<file path="config.mk">
export PLATFORM = asap7
export DESIGN_NAME = fetch_unit
export DESIGN_NICKNAME = d
export VERILOG_FILES = /design/src/rtl/fetch_unit_pkg.sv /design/src/rtl/fetch_unit_fifo.sv /design/src/rtl/fetch_unit.sv
export SDC_FILE = /design/constraint.sdc
export NUM_CORES = 1
export LEC_CHECK = 0
export BUFFER_PORTS_ARGS = -buffer_cell BUFx2_ASAP7_75t_R
export CELL_PAD_IN_SITES_DETAIL_PLACEMENT = 2
export CELL_PAD_IN_SITES_GLOBAL_PLACEMENT = 2
export CORE_ASPECT_RATIO = 1.75
export CORE_UTILIZATION = 35
export CORNER = BC
export DETAILED_ROUTE_END_ITERATION = 7
export PLACE_DENSITY = 0.7
export SETUP_SLACK_MARGIN = 20.0
export SLEW_MARGIN = 20
export SYNTH_ARGS = -nofsm -noshare
export SYNTH_HDL_FRONTEND = slang
export SYNTH_HIERARCHICAL = 1
export SYNTH_MINIMUM_KEEP_SIZE = 0
export SYNTH_SLANG_ARGS = --single-unit
</file>
<file path="constraint.sdc">
# times in ps, capacitances in fF
create_clock -name clk -period 480 [get_ports clk]
set_clock_uncertainty 5 [all_clocks]
set_input_delay 72 -clock clk [delete_from_list [all_inputs] [get_ports clk]]
set_output_delay 72 -clock clk [all_outputs]
set_load 5 [all_outputs]
</file>
<file path="src/rtl/fetch_unit_pkg.sv">
// Shared definitions for the instruction fetch stage: default widths and
// the request FSM state encoding.
package fetch_unit_pkg;

    localparam int WORD_W     = 16;
    localparam int FIFO_DEPTH = 4;

    // IDLE: no request outstanding. REQ: request to mem held until acked.
    // DISCARD: request whose data became stale after a redirect; it is
    // still held until acked, because requests are never retracted.
    typedef enum logic [1:0] {
        ST_IDLE    = 2'd0,
        ST_REQ     = 2'd1,
        ST_DISCARD = 2'd2
    } fetch_state_t;

endpackage

</file>
<file path="src/rtl/fetch_unit_fifo.sv">
// fetch_fifo: synchronous FIFO holding {instr, imm, pc} entries for decode.
// Flush empties it in one cycle; a pop while empty is ignored. The caller
// guarantees that push never happens while full.
module fetch_fifo #(
    parameter  int WIDTH = 48,
    parameter  int DEPTH = 4,
    localparam int CW    = $clog2(DEPTH + 1),
    localparam int PW    = $clog2(DEPTH)
) (
    input  logic             clk,
    input  logic             rst,
    input  logic             flush,
    input  logic             push,
    input  logic             pop,
    input  logic [WIDTH-1:0] wdata,
    output logic [WIDTH-1:0] rdata,
    output logic [CW-1:0]    count
);

    logic [WIDTH-1:0] r_mem [DEPTH];
    logic [PW-1:0]    r_wr_ptr;
    logic [PW-1:0]    r_rd_ptr;
    logic [CW-1:0]    r_count;
    logic             w_pop;

    assign w_pop = pop && (r_count != '0);
    assign rdata = r_mem[r_rd_ptr];
    assign count = r_count;

    // Storage: cleared on reset so the head reads as zero out of reset.
    always_ff @(posedge clk or posedge rst) begin
        if (rst) begin
            for (int i = 0; i < DEPTH; i++) begin
                r_mem[i] <= '0;
            end
        end else if (push) begin
            r_mem[r_wr_ptr] <= wdata;
        end
    end

    // Pointers and occupancy; flush has priority over push/pop.
    always_ff @(posedge clk or posedge rst) begin
        if (rst) begin
            r_wr_ptr <= '0;
            r_rd_ptr <= '0;
            r_count  <= '0;
        end else if (flush) begin
            r_wr_ptr <= '0;
            r_rd_ptr <= '0;
            r_count  <= '0;
        end else begin
            if (push) begin
                r_wr_ptr <= r_wr_ptr + PW'(1);
            end
            if (w_pop) begin
                r_rd_ptr <= r_rd_ptr + PW'(1);
            end
            if (push && !w_pop) begin
                r_count <= r_count + CW'(1);
            end else if (!push && w_pop) begin
                r_count <= r_count - CW'(1);
            end
        end
    end

endmodule

</file>
<file path="src/rtl/fetch_unit.sv">
// fetch_unit: owns the fetch PC, issues one-word fetches to memory and
// queues returned {instr, imm, pc} for decode. Redirects flush the queue
// and retarget the PC; a request already on the bus is drained and dropped.
// Optional feature macro FETCH_BYPASS_EN: when the queue is empty and decode
// is ready, an acked fetch is presented to decode in the same cycle.
//
// Handshakes: a memory transfer happens at a posedge where mem_req and
// mem_ack are both high; mem_req/mem_addr stay stable until then. A decode
// transfer happens at a posedge where out_valid and out_ready are both high.
module fetch_unit
    import fetch_unit_pkg::*;
#(
    parameter  int              WORD     = WORD_W,
    parameter  int              DEPTH    = FIFO_DEPTH,
    parameter  logic [WORD-1:0] RESET_PC = '0,
    localparam int              CW       = $clog2(DEPTH + 1)
) (
    input  logic            clk,
    input  logic            rst,
    output logic            mem_req,
    output logic [WORD-1:0] mem_addr,
    input  logic            mem_ack,
    input  logic [WORD-1:0] mem_instr,
    input  logic [WORD-1:0] mem_imm,
    output logic            out_valid,
    input  logic            out_ready,
    output logic [WORD-1:0] out_instr,
    output logic [WORD-1:0] out_imm,
    output logic [WORD-1:0] out_pc,
    input  logic            redir_jump,
    input  logic            redir_rjump,
    input  logic [WORD-1:0] redir_loc,
    input  logic [WORD-1:0] redir_inc,
    input  logic [WORD-1:0] redir_pc,
    output logic [CW-1:0]   count,
    output logic [1:0]      dbg_state
);

    localparam logic [CW-1:0] DEPTH_C = CW'(DEPTH);

    fetch_state_t      r_state;
    fetch_state_t      w_state_nxt;
    logic [WORD-1:0]   r_fetch_pc;
    logic [WORD-1:0]   w_fetch_pc_nxt;
    logic [WORD-1:0]   r_mem_addr;
    logic [WORD-1:0]   w_mem_addr_nxt;
    logic              w_redir;
    logic [WORD-1:0]   w_target;
    logic              w_fifo_empty;
    logic              w_pop;
    logic              w_push;
    logic              w_bypass;
    logic              w_stay_req;
    logic [CW-1:0]     w_count;
    logic [3*WORD-1:0] w_fifo_rdata;

    assign w_redir      = redir_jump | redir_rjump;
    // Word index/offset to byte address; jump wins when both pulse.
    assign w_target     = redir_jump ? (redir_loc << 1) : (redir_pc + (redir_inc << 1));
    assign w_fifo_empty = (w_count == '0);
    assign w_pop        = out_ready & ~w_fifo_empty;

`ifdef FETCH_BYPASS_EN
    assign w_bypass = (r_state == ST_REQ) & mem_ack & ~w_redir & w_fifo_empty & out_ready;
`else
    assign w_bypass = 1'b0;
`endif

    // Acked data is dropped on a redirect, and not queued when bypassed.
    assign w_push = (r_state == ST_REQ) & mem_ack & ~w_redir & ~w_bypass;
    // Keep requesting only if a slot is still free after this cycle's transfer.
    assign w_stay_req = w_bypass | w_pop | (w_count < (DEPTH_C - CW'(1)));

    // Request FSM state, fetch PC and bus address registers.
    always_ff @(posedge clk or posedge rst) begin
        if (rst) begin
            r_state    <= ST_IDLE;
            r_fetch_pc <= RESET_PC;
            r_mem_addr <= RESET_PC;
        end else begin
            r_state    <= w_state_nxt;
            r_fetch_pc <= w_fetch_pc_nxt;
            r_mem_addr <= w_mem_addr_nxt;
        end
    end

    // Next-state logic; in REQ the fetch PC equals the address on the bus.
    always_comb begin
        w_state_nxt    = r_state;
        w_fetch_pc_nxt = r_fetch_pc;
        w_mem_addr_nxt = r_mem_addr;
        case (r_state)
            ST_IDLE: begin
                // No push can be pending here, so occupancy alone gives room.
                if (w_redir) begin
                    w_fetch_pc_nxt = w_target;
                end else if (w_count < DEPTH_C) begin
                    w_state_nxt    = ST_REQ;
                    w_mem_addr_nxt = r_fetch_pc;
                end
            end
            ST_REQ: begin
                if (w_redir) begin
                    w_fetch_pc_nxt = w_target;
                    w_state_nxt    = mem_ack ? ST_IDLE : ST_DISCARD;
                end else if (mem_ack) begin
                    w_fetch_pc_nxt = r_fetch_pc + WORD'(2);
                    if (w_stay_req) begin
                        w_mem_addr_nxt = r_fetch_pc + WORD'(2);
                    end else begin
                        w_state_nxt = ST_IDLE;
                    end
                end
            end
            ST_DISCARD: begin
                if (w_redir) begin
                    w_fetch_pc_nxt = w_target;
                end
                if (mem_ack) begin
                    w_state_nxt = ST_IDLE;
                end
            end
            default: begin
                w_state_nxt = ST_IDLE;
            end
        endcase
    end

    fetch_fifo #(
        .WIDTH (3 * WORD),
        .DEPTH (DEPTH)
    ) u_fifo (
        .clk   (clk),
        .rst   (rst),
        .flush (w_redir),
        .push  (w_push),
        .pop   (w_pop),
        .wdata ({mem_instr, mem_imm, r_mem_addr}),
        .rdata (w_fifo_rdata),
        .count (w_count)
    );

    // Decode-facing head: queue head, or the live ack when bypassing.
    always_comb begin
        out_valid                     = ~w_fifo_empty;
        {out_instr, out_imm, out_pc}  = w_fifo_rdata;
        if (w_bypass) begin
            out_valid = 1'b1;
            out_instr = mem_instr;
            out_imm   = mem_imm;
            out_pc    = r_mem_addr;
        end
    end

    assign mem_req   = (r_state != ST_IDLE);
    assign mem_addr  = r_mem_addr;
    assign count     = w_count;
    assign dbg_state = r_state;

endmodule

</file>
==> metrics list, run 1 <==
- Across all layers, the routed design uses 13210 vias.
- Area Growth Syn to Fin: 13.3%
- Maximum operating frequency: 2460 MHz
* Number of buffers added by the clock tree synthesis step: 14
* Die span in x: 20.0 µm
* Sort of element at the end of the critical path: primary output
- Data arrives at the worst endpoint at 329 ps.
- Count of state elements after synthesis: 233
* Worst-case register-to-register setup slack: 134 ps
* Final cell area excluding filler cells: 225 µm²
* Iteration-0 DRC count of the detailed router: 245
* Antenna-violating nets left: 0
- Setup repair bufs after CTS: 0
* Synth Cell Area: 199 µm²
- After floorplanning, the core was divided into 116 placement rows.
* TritonCTS clock tree: built
- After synthesis, the share of flip-flops with an asynchronous set or reset is 100%.
- Global routing consumed, over all layers together, 8.21% of the routing resources.
- The Yosys step of the flow raised 33 warnings.
- Die Y: 33.5 µm
- In this run the biggest area consumer among cell types represents 44.5% of the synthesized area.
- 157 I/O pins were placed.
- Clock insertion delay at the later pin of the skew report: 65 ps
- Effective utilization at floorplan: 35.3%
- Power spread over the standard cell area amounts to 8590 nW/µm².
- Final routed DRC violation total: 0
- CP startpoint kind: flop
- The floorplan step defined a die boundary enclosing 671 µm².
* Final weighted congestion in routability-driven placement: 0.539
- STA puts the critical path data required time at 403 ps.
* Count leader, synth: NAND2x1
- Summed over all cells, the static leakage comes to 131 nW.
- Share of cells above drive strength 1: 33.4%
- Register Area: 88.3 µm²
- Maximum number of pins on one net before global-route repair: 69
- Post-synthesis sequential area ratio: 44.5%
- Summed over all instances, the cell type with the most area after synthesis is DFFASRHQNx1.
- Post-Synthesis Mean Instance Area: 0.141 µm²
- Number of hold-repair buffers added at the cts stage: 0
* Maximum clock insertion buffer count: 3
* Final-report hold violation count: 0
* Crit path setup slack, layout: 73.8 ps
* Total length of routed wires: 4.59 mm
* Result of the run: complete, no violations
- Measured slew at the worst slew-check pin: 226 ps
- Synth cell count leaders: NAND2x1 (267), DFFASRHQNx1 (233), OA21x2 (211)
- Setup Total Neg Slack: 0 ps
* Final cycle utilization of the critical path: 84.6%
- Top_reg_cell synth: DFFASRHQNx1
- Port buffering added 154 buffers.
- Global routing finished with a remaining overflow of 0.
- Cell Area, Placed: 219 µm²
- The worst hold path belongs to the class in2reg.
* Finished Core Util: 40.0%
- Number of filler instances in the final layout: 3406
- In this run, placement finished with an instance count of 1959.
- Clock sink total: 233
- Ranked by total cell area, the synthesized netlist is headed by DFFASRHQNx1 (44%), NAND2x1 (12%), OA21x2 (11%), AO21x1 (6.1%), OA211x2 (3.5%).
* Setup Crit Path Kind: reg2out
* Post-synthesis cell type count: 47
- Via-per-instance ratio: 6.66
- After clock tree synthesis, the repair step resized 0 gates.
- The finished layout holds 1983 standard cells, fillers aside.
* Diodes inserted: 0
- The total area inside the core boundary comes to 563 µm².
* MaxCap Viol Count: 0
- Wire length per cell: 2.32 µm
- After technology mapping, the gate count stands at 1407.
- Root Driver: BUFx8
* PnR Total Power: 1.93 mW
- The first TritonRoute pass finished after 4 iterations.
- Highest net fanout along the worst path: 62
- Setup repair after global routing missed its margin: false
- H-tree levels: 1
- Clock transition at the registers of the reported paths: 15 ps
- Timing analysis after detailed placement gives a worst setup slack of 112 ps.
* Slew Limit Fails: 0
- Via count of the first global-routing pass: 13651
- Worst slew margin: 29.2%
* Post-DP HPWL: 3.21 mm
- Min Clock Period, post-route: 406 ps
* Area used by multi-input combinational logic: 93.4 µm²
- At the end of the flow, the number of nets in the layout was 1830.
- Final Hold Slack: 16.7 ps
* Worst-case vdd ir drop: 3030 µV
- Final setup viols: 0
- The first global-routing pass estimated 7.20 mm of wire.
-- layer usage --
layer | wire [µm] | track usage (%)
M7 | 0 | 0
M2 | 1750 | 17.0
M3 | 2530 | 19.3
M5 | 79 | 1.34
M4 | 239 | 1.83
M6 | 0 | 0
-- report_power, final --
group          switching, mW  internal (mW)  total [mW]
clock network          0.276          0.300       0.576
registers             0.0544          0.731       0.785
logic                  0.309          0.264       0.573
-- cells in the final DEF (no fill, tap or decap), types with 6 or more instances in the layout --
master	n
MAJx2	13
OA21x2	211
AND3x1	14
XOR2x2	13
AOI21x1	6
DFFASRHQNx1	233
BUFx2	155
TIEHIx1	233
OA211x2	59
OR2x2	15
OAI21x1	11
INVx1	139
OR3x1	24
BUFx16f	12
BUFx3	15
XNOR2x2	29
BUFx6f	12
AND2x2	21
NOR2x1	67
AO21x1	139
NAND2x1	267
-- registers in the layout, summed over array words and instances, names as in the netlist --
register	cells
u_fifo/r_mem	192
mem_addr	16
r_fetch_pc	16
u_fifo/count	3
dbg_state	2
u_fifo/r_rd_ptr	2
u_fifo/r_wr_ptr	2
-- path summary, 6_finish.rpt --
path                                     from                 to  depth (start not counted)
setup / recovery           u_fifo/r_rd_ptr[0]          out_pc[0]                          5
max in group asynchronous                 rst  u_fifo/r_mem[170]                          3
min in group asynchronous                 rst   u_fifo/r_mem[60]                          2
setup reg to reg                 dbg_state[0]  u_fifo/r_mem[191]                          8
hold reg to reg                 r_fetch_pc[0]        mem_addr[0]                          2
hold / removal                    redir_pc[0]      r_fetch_pc[0]                          2
-- worst max-delay path, cell delays in order (launching register included) --
cell and delay, ps:
DFFASRHQNx1 98, BUFx6f 43, NAND2x1 27, OA211x2 24
AO21x1 13, BUFx2 20
-- final cells by class --
type / count / share of cell area (%)
timing repair buffer: 181 / 6.35
sequential: 233 / 39.2
inverter: 143 / 2.82
clock buffer: 19 / 2.23
tap: 232 / 3.01
clock inverter: 5 / 0.311
multi-input combinational: 937 / 41.5
tie: 233 / 4.53
-- cells by family (layout without fill, tap and decap cells) --
| kind of cell | count (synthesis) | in the layout | synth area share, % |
|---|---|---|---|
| AOI/OAI and AO/OA | 447 | 447 | 23.1 |
| xor gates and xnor gates | 45 | 45 | 3.65 |
| adders and majority gates | 14 | 14 | 0.961 |
| buffers and inverters | 235 | 348 | 8.50 |
| DFF | 233 | 233 | 44.5 |
| other | 2 | 233 | 0.0440 |
| and+or+nand+nor | 431 | 431 | 19.3 |
(Power assumes the default switching activity.)
==> run 2: changes to the inputs <==
Clock period 480 ps to 410 ps, I/O delays scaled along.
==> metrics list, run 2 (synthesis gave the netlist of run 1 again) <==
* Antenna-violating nets left: 0
- Worst-case vdd ir drop: 3090 µV
* Slew Limit Fails: 0
* Via count of the first global-routing pass: 13560
* Die span in x: 20.0 µm
- From bottom edge to top edge, the die measures 33.5 µm.
- Worst hold-check path type: in2async
- TritonCTS built the clock tree.
- u_fifo/r_mem holds more flip-flops than any other register.
- The design draws 2.19 mW.
- The worst setup path is launched from a flop.
* Iteration-0 DRC count of the detailed router: 180
- Dividing the detail-routed wire length by the instance count gives 2.29 µm.
- Amount of wire on M3 after detailed routing: 2.54 mm
- Via count: 13195
- The critical path in this run is classified as reg2out.
* Number of buffers added by the clock tree synthesis step: 13
- The library cell used most frequently in the layout, excluding fill and tap cells, is NAND2x1.
- Final cycle utilization of the critical path: 88.7%
- Entering global routing, the biggest net connects 96 pins.
- Setup repair after global routing left no endpoint under its margin.
- Result of the run: complete, no violations
- Highest-count cells in the layout ignoring fill and taps: NAND2x1 (267), DFFASRHQNx1 (233), TIEHIx1 (233), OA21x2 (211), BUFx2 (155)
- After clock tree synthesis, the setup repair step added 0 buffers.
- In this run the cell area measured after placement is 220 µm².
- Effective utilization at floorplan: 35.3%
- The critical path ends at out_instr[7].
- Global-route total usage across every layer: 8.19%
* Diodes inserted: 0
- Min Clock Period, post-route: 364 ps
* Finished Core Util: 39.9%
- For this design, the sink count on the clock tree is 233.
- M4 Routed Length: 227 µm
- During I/O placement, the number of pins put on the boundary was 157.
- Worst-case register-to-register setup slack: 83 ps
- After clock tree synthesis, the clock-pin slew on the worst setup and hold paths is 20 ps.
- Worst EP arrival: 297 ps
* H-tree levels: 1
- For this run, the top clock speed supported by timing is 2750 MHz.
* Crit path required time: 344 ps
- The register with the most flip-flops in the layout has 192 of them.
- The post-route netlist has 33.4% of its cells at a drive strength greater than 1.
* MaxCap Viol Count: 0
- The worst setup path is captured at a primary output.
* Final setup viols: 0
* Critical R2R Capture: u_fifo/r_mem[12]
- Area Growth Syn to Fin: 13.2%
- Final cell area excluding filler cells: 225 µm²
- Clock latency on the worst-skew pair, taken at its later pin, is 62 ps.
- Total number of nets in the final design: 1833
- After legalization and detailed placement, the total HPWL measured 3.20 mm.
- For this design the static power due to leakage is 132 nW.
- Die outline area: 671 µm²
- The count of final hold-check violations came to 0.
- Maximum clock insertion buffer count: 3
* Worst slew margin: 27.8%
- WL M2: 1.70 mm
* Register-to-Register Path Depth: 8
- Measured slew at the worst slew-check pin: 231 ps
* Site row count: 116
- Gates resized during post-CTS repair numbered 0.
- For this block, the routed nets add up to 4.55 mm of wire.
- Origin of the worst setup path: u_fifo/r_rd_ptr[0]
* Crit Reg-Reg Startpoint: dbg_state[0]
- P per Cell Area: 9750 nW/µm²
- The congestion estimate from routability-driven global placement came to 0.525.
- Port Buf Inserts: 154
* Total core area: 563 µm²
- Final routed DRC violation total: 0
* Setup Total Neg Slack: 0 ps
- In the routed layout, each cell is associated on average with a via count of 6.65.
- The filler cells instantiated in the layout total 3412.
* GRT Residual Overflow: 0
* Final Hold Slack: 2.73 ps
* Global-route wire length before repair: 7.16 mm
* Root Driver: BUFx8
- Buffers inserted to repair hold after CTS numbered 0.
- The first detailed-routing pass ran for 4 iterations.
- Of all nets on the critical path, the largest fanout is 62.
[run 2: area by class of cell]
type,count,area (µm²),area share (%)
clock buffer,17,4.39,1.95
clock inverter,4,0.321,0.143
inverter,143,6.37,2.83
multi-input combinational,937,93.4,41.6
sequential,233,88.3,39.3
tap,232,6.77,3.01
tie,233,10.2,4.53
timing repair buffer,185,15.0,6.69
[run 2: how the worst min path moves through the flow]
stage / from / endpoint / slack [ps] / depth (start not counted)
final: rst / u_fifo/r_mem[157] / 3 / 2
after global routing: redir_pc[0] / r_fetch_pc[0] / 1 / 2
after CTS: redir_pc[0] / r_fetch_pc[0] / 2 / 2
after detailed placement: r_fetch_pc[2] / r_fetch_pc[2] / 42 / 1
after global placement: r_fetch_pc[2] / r_fetch_pc[2] / 41 / 1
after floorplan: r_fetch_pc[2] / r_fetch_pc[2] / 39 / 1
[run 2: power by group]
group	switching, mW	internal [mW]	total (mW)	leakage (nW)
Sequential	0.0631	0.854	0.918	29.5
Clock	0.301	0.303	0.603	4.52
Combinational	0.362	0.309	0.672	97.8
[run 2: per-layer routing]
| metal | GRT usage [%] | share of wire [%] | up-vias |
|---|---|---|---|
| M5 | 1.41 | 1.8 | 0 |
| M2 | 16.6 | 37 | 7730 |
| M3 | 19.6 | 56 | 366 |
| M1 | - | - | 5043 |
| M4 | 1.67 | 5.0 | 56 |
| M7 | 0 | 0 | - |
| M6 | 0 | 0 | 0 |
[run 2: metrics by stage]
step	setup WS [ps]	std cells
after detailed placement	69.6	1962
after global routing	43.6	1984
after CTS	50.7	1983
after global placement	72.6	1962
final	46.5	1984
after floorplan	119	1638
[run 2: worst max-delay path, cell delays in order, from the launching register on]
cell and delay [ps]:
DFFASRHQNx1 85, BUFx6f 46, NAND2x1 23, OA211x2 22
AO21x1 13, BUFx2 20
==> run 3: changes to the inputs <==
Settings changed: CELL_PAD_IN_SITES_DETAIL_PLACEMENT 2 to default, CELL_PAD_IN_SITES_GLOBAL_PLACEMENT 2 to default, PLACE_DENSITY 0.7 to 0.51.
==> metrics list, run 3 (synthesis gave the netlist of run 1 again) <==
- The run finished with clean final reports.
* Total core area: 563 µm²
* Standby leakage power: 133 nW
- Area Growth Syn to Fin: 13.5%
- Sequential fraction of design power: 41.6%
- Sort of element at the end of the critical path: primary output
- Of all nets on the critical path, the largest fanout is 21.
- Comb pwr share: 30.3%
- Most flops, register: u_fifo/r_mem
- Iteration-0 DRC count of the detailed router: 200
- Leaving out fill and tap cells, the most frequent cells in the layout are NAND2x1 (267), DFFASRHQNx1 (233), TIEHIx1 (233), OA21x2 (211), BUFx2 (155).
- Internal power comes to 1.48 mW.
- Across the run, the number of max-cap violations was 0.
* Global-route wire length before repair: 6.60 mm
- The count of pins over their slew limit is 0.
- Die Y: 33.5 µm
- In the final layout, the multi-input gates occupy 93.4 µm².
- Count of boundary I/O pins: 157
- In this run the power density over the cells is 9770 nW/µm².
* Worst slack at placement: 99.0 ps
- Of the cells placed in the final design, the portion with a size suffix greater than 1 is 33.8%.
- Antenna-violating nets left: 0
* CP startpoint kind: flop
- Setup Crit Path Kind: reg2out
- The first detailed-routing pass took 4 iterations.
* Worst slew margin: 31.3%
* Final setup viols: 0
- Setup repair after global routing missed its margin: false
- In this run the worst hold path is classified as in2reg.
- Maximum clock insertion buffer count: 3
* Root Driver: BUFx8
* Via count: 13013
- Net switching component of the power: 722 µW
- Crit-path cells: BUFx3 > NAND2x1 > OA211x2 > AO21x1 > BUFx2
- Total length of routed wires: 4.18 mm
* Post-DP HPWL: 2.89 mm
- The clock period could shrink to 359 ps.
- For this run, design rule violations remaining after detail routing come to 0.
- H-tree levels: 1
- Clock sink total: 233
- Worst-case vdd ir drop: 3380 µV
* Leading cell type in the layout, fill and taps excluded: NAND2x1
- Via-per-instance ratio: 6.53
- For this run, the post-layout net count is 1843.
- Number of cells upsized or downsized after cts: 0
* Fraction of power spent switching nets: 32.8%
- Setup repair bufs after CTS: 0
* Effective utilization at floorplan: 35.3%
- Crit path setup slack, layout: 50.7 ps
- Diodes inserted: 0
- Routability-driven placement finished with a final weighted congestion of 0.535.
- On the critical path, the stage with the largest delay is an instance of DFFASRHQNx1.
* Worst EP arrival: 293 ps
- The largest single stage delay on the critical path is 97 ps.
- Measured slew at the worst slew-check pin: 220 ps
- Excluding fillers, the count of instances in the completed layout stands at 1994.
- Maximum number of pins on one net before global-route repair: 60
- Via count of the first global-routing pass: 12491
- Global routing used 7.52% of the available tracks across all layers.
- Buffers inserted during clock tree synthesis total 13.
* Wire length per cell: 2.10 µm
* Finished Core Util: 40.0%
- Port Buf Inserts: 154
- Measured along the x axis, the die boundary spans 20.0 µm.
* GRT Residual Overflow: 0
* Cells after DPL: 1973
* Maximum operating frequency: 2780 MHz
- Counting the fill cells in the layout gives 2883.
- TritonCTS clock tree: built
- Clock transition at the registers of the reported paths: 14 ps
- Of the available clock period, the critical path in the final layout requires 87.6%.
* Number of hold-repair buffers added at the cts stage: 0
- The register with the most flip-flops in the layout has 192 of them.
- Adding up every negative setup slack in the final design gives 0 ps.
- The sequential cells in the finished layout cover a total of 88.3 µm².
- The count of final hold-check violations was 0.
- Largest delay share family, worst path: flip-flops
- Worst path bufs/invs: 2
- At the later pin of the worst-skew pair, clock insertion delay measures 62 ps.
- In this run the core area contains 116 standard-cell rows.
- The die covers 671 µm².
- Data on the critical path is required at its endpoint by 344 ps.
- The clock network accounts for 28.1% of the total power.
run 3: cell types whose count changed in the layout (fill, tap and decap cells not counted), sizes merged:
cell  before  now
BUF      202  213
INV      147  146
run 3: final cells by class:
cell class / count / share of cell area [%]
tie: 233 / 4.52
clock buffer: 18 / 2.05
multi-input combinational: 937 / 41.4
tap: 232 / 3.00
sequential: 233 / 39.2
timing repair buffer: 195 / 6.88
clock inverter: 3 / 0.116
inverter: 143 / 2.83
run 3: worst register-to-register path: stages (launching register included):
cell         delay (ps)
DFFASRHQNx1          69
INVx2                33
AND3x1               25
AND2x2               27
INVx4                12
OR3x2                51
BUFx6f               53
NAND2x1              16
OA21x2               17
run 3: power groups by stage:
stage               registers, mW  logic, mW  clock network (mW)
floorplan                   0.935      0.528                   0
global placement            0.935      0.671                   0
detailed placement          0.936      0.673                   0
CTS                         0.917      0.675               0.634
global route                0.920      0.701               0.657
finish                      0.916      0.667               0.620
run 3: metrics by stage:
step           hold WS [ps]  area [µm²]  power, mW
2_1_floorplan          38.6         209       1.46
3_3_place_gp           40.2         221       1.61
3_5_place_dp           41.4         221       1.61
4_1_cts                1.38         225       2.23
5_1_grt                1.39         225       2.28
6_report               5.60         225       2.20
run 3: path summary, 6_finish.rpt:
check	startpoint	end	slack [ps]	cells past startpoint
worst max-delay path	u_fifo/r_rd_ptr[0]	out_pc[12]	51	5
worst min register to register	r_fetch_pc[2]	r_fetch_pc[2]	41	1
worst min-delay path	redir_pc[0]	r_fetch_pc[0]	6	2
min in group asynchronous	rst	u_fifo/r_mem[155]	15	2
max in group asynchronous	rst	u_fifo/r_mem[171]	299	3
worst max register to register	dbg_state[0]	u_fifo/r_mem[21]	86	8
run 3: metal layers:
metal  vias up  wire length [µm]  GRT usage (%)
M3         441              2150           16.6
M4          54               291           1.91
M1        5064                 -              -
M2        7454              1650           16.5
M6           0                 0              0
M7           -                 0              0
M5           0                87           1.43
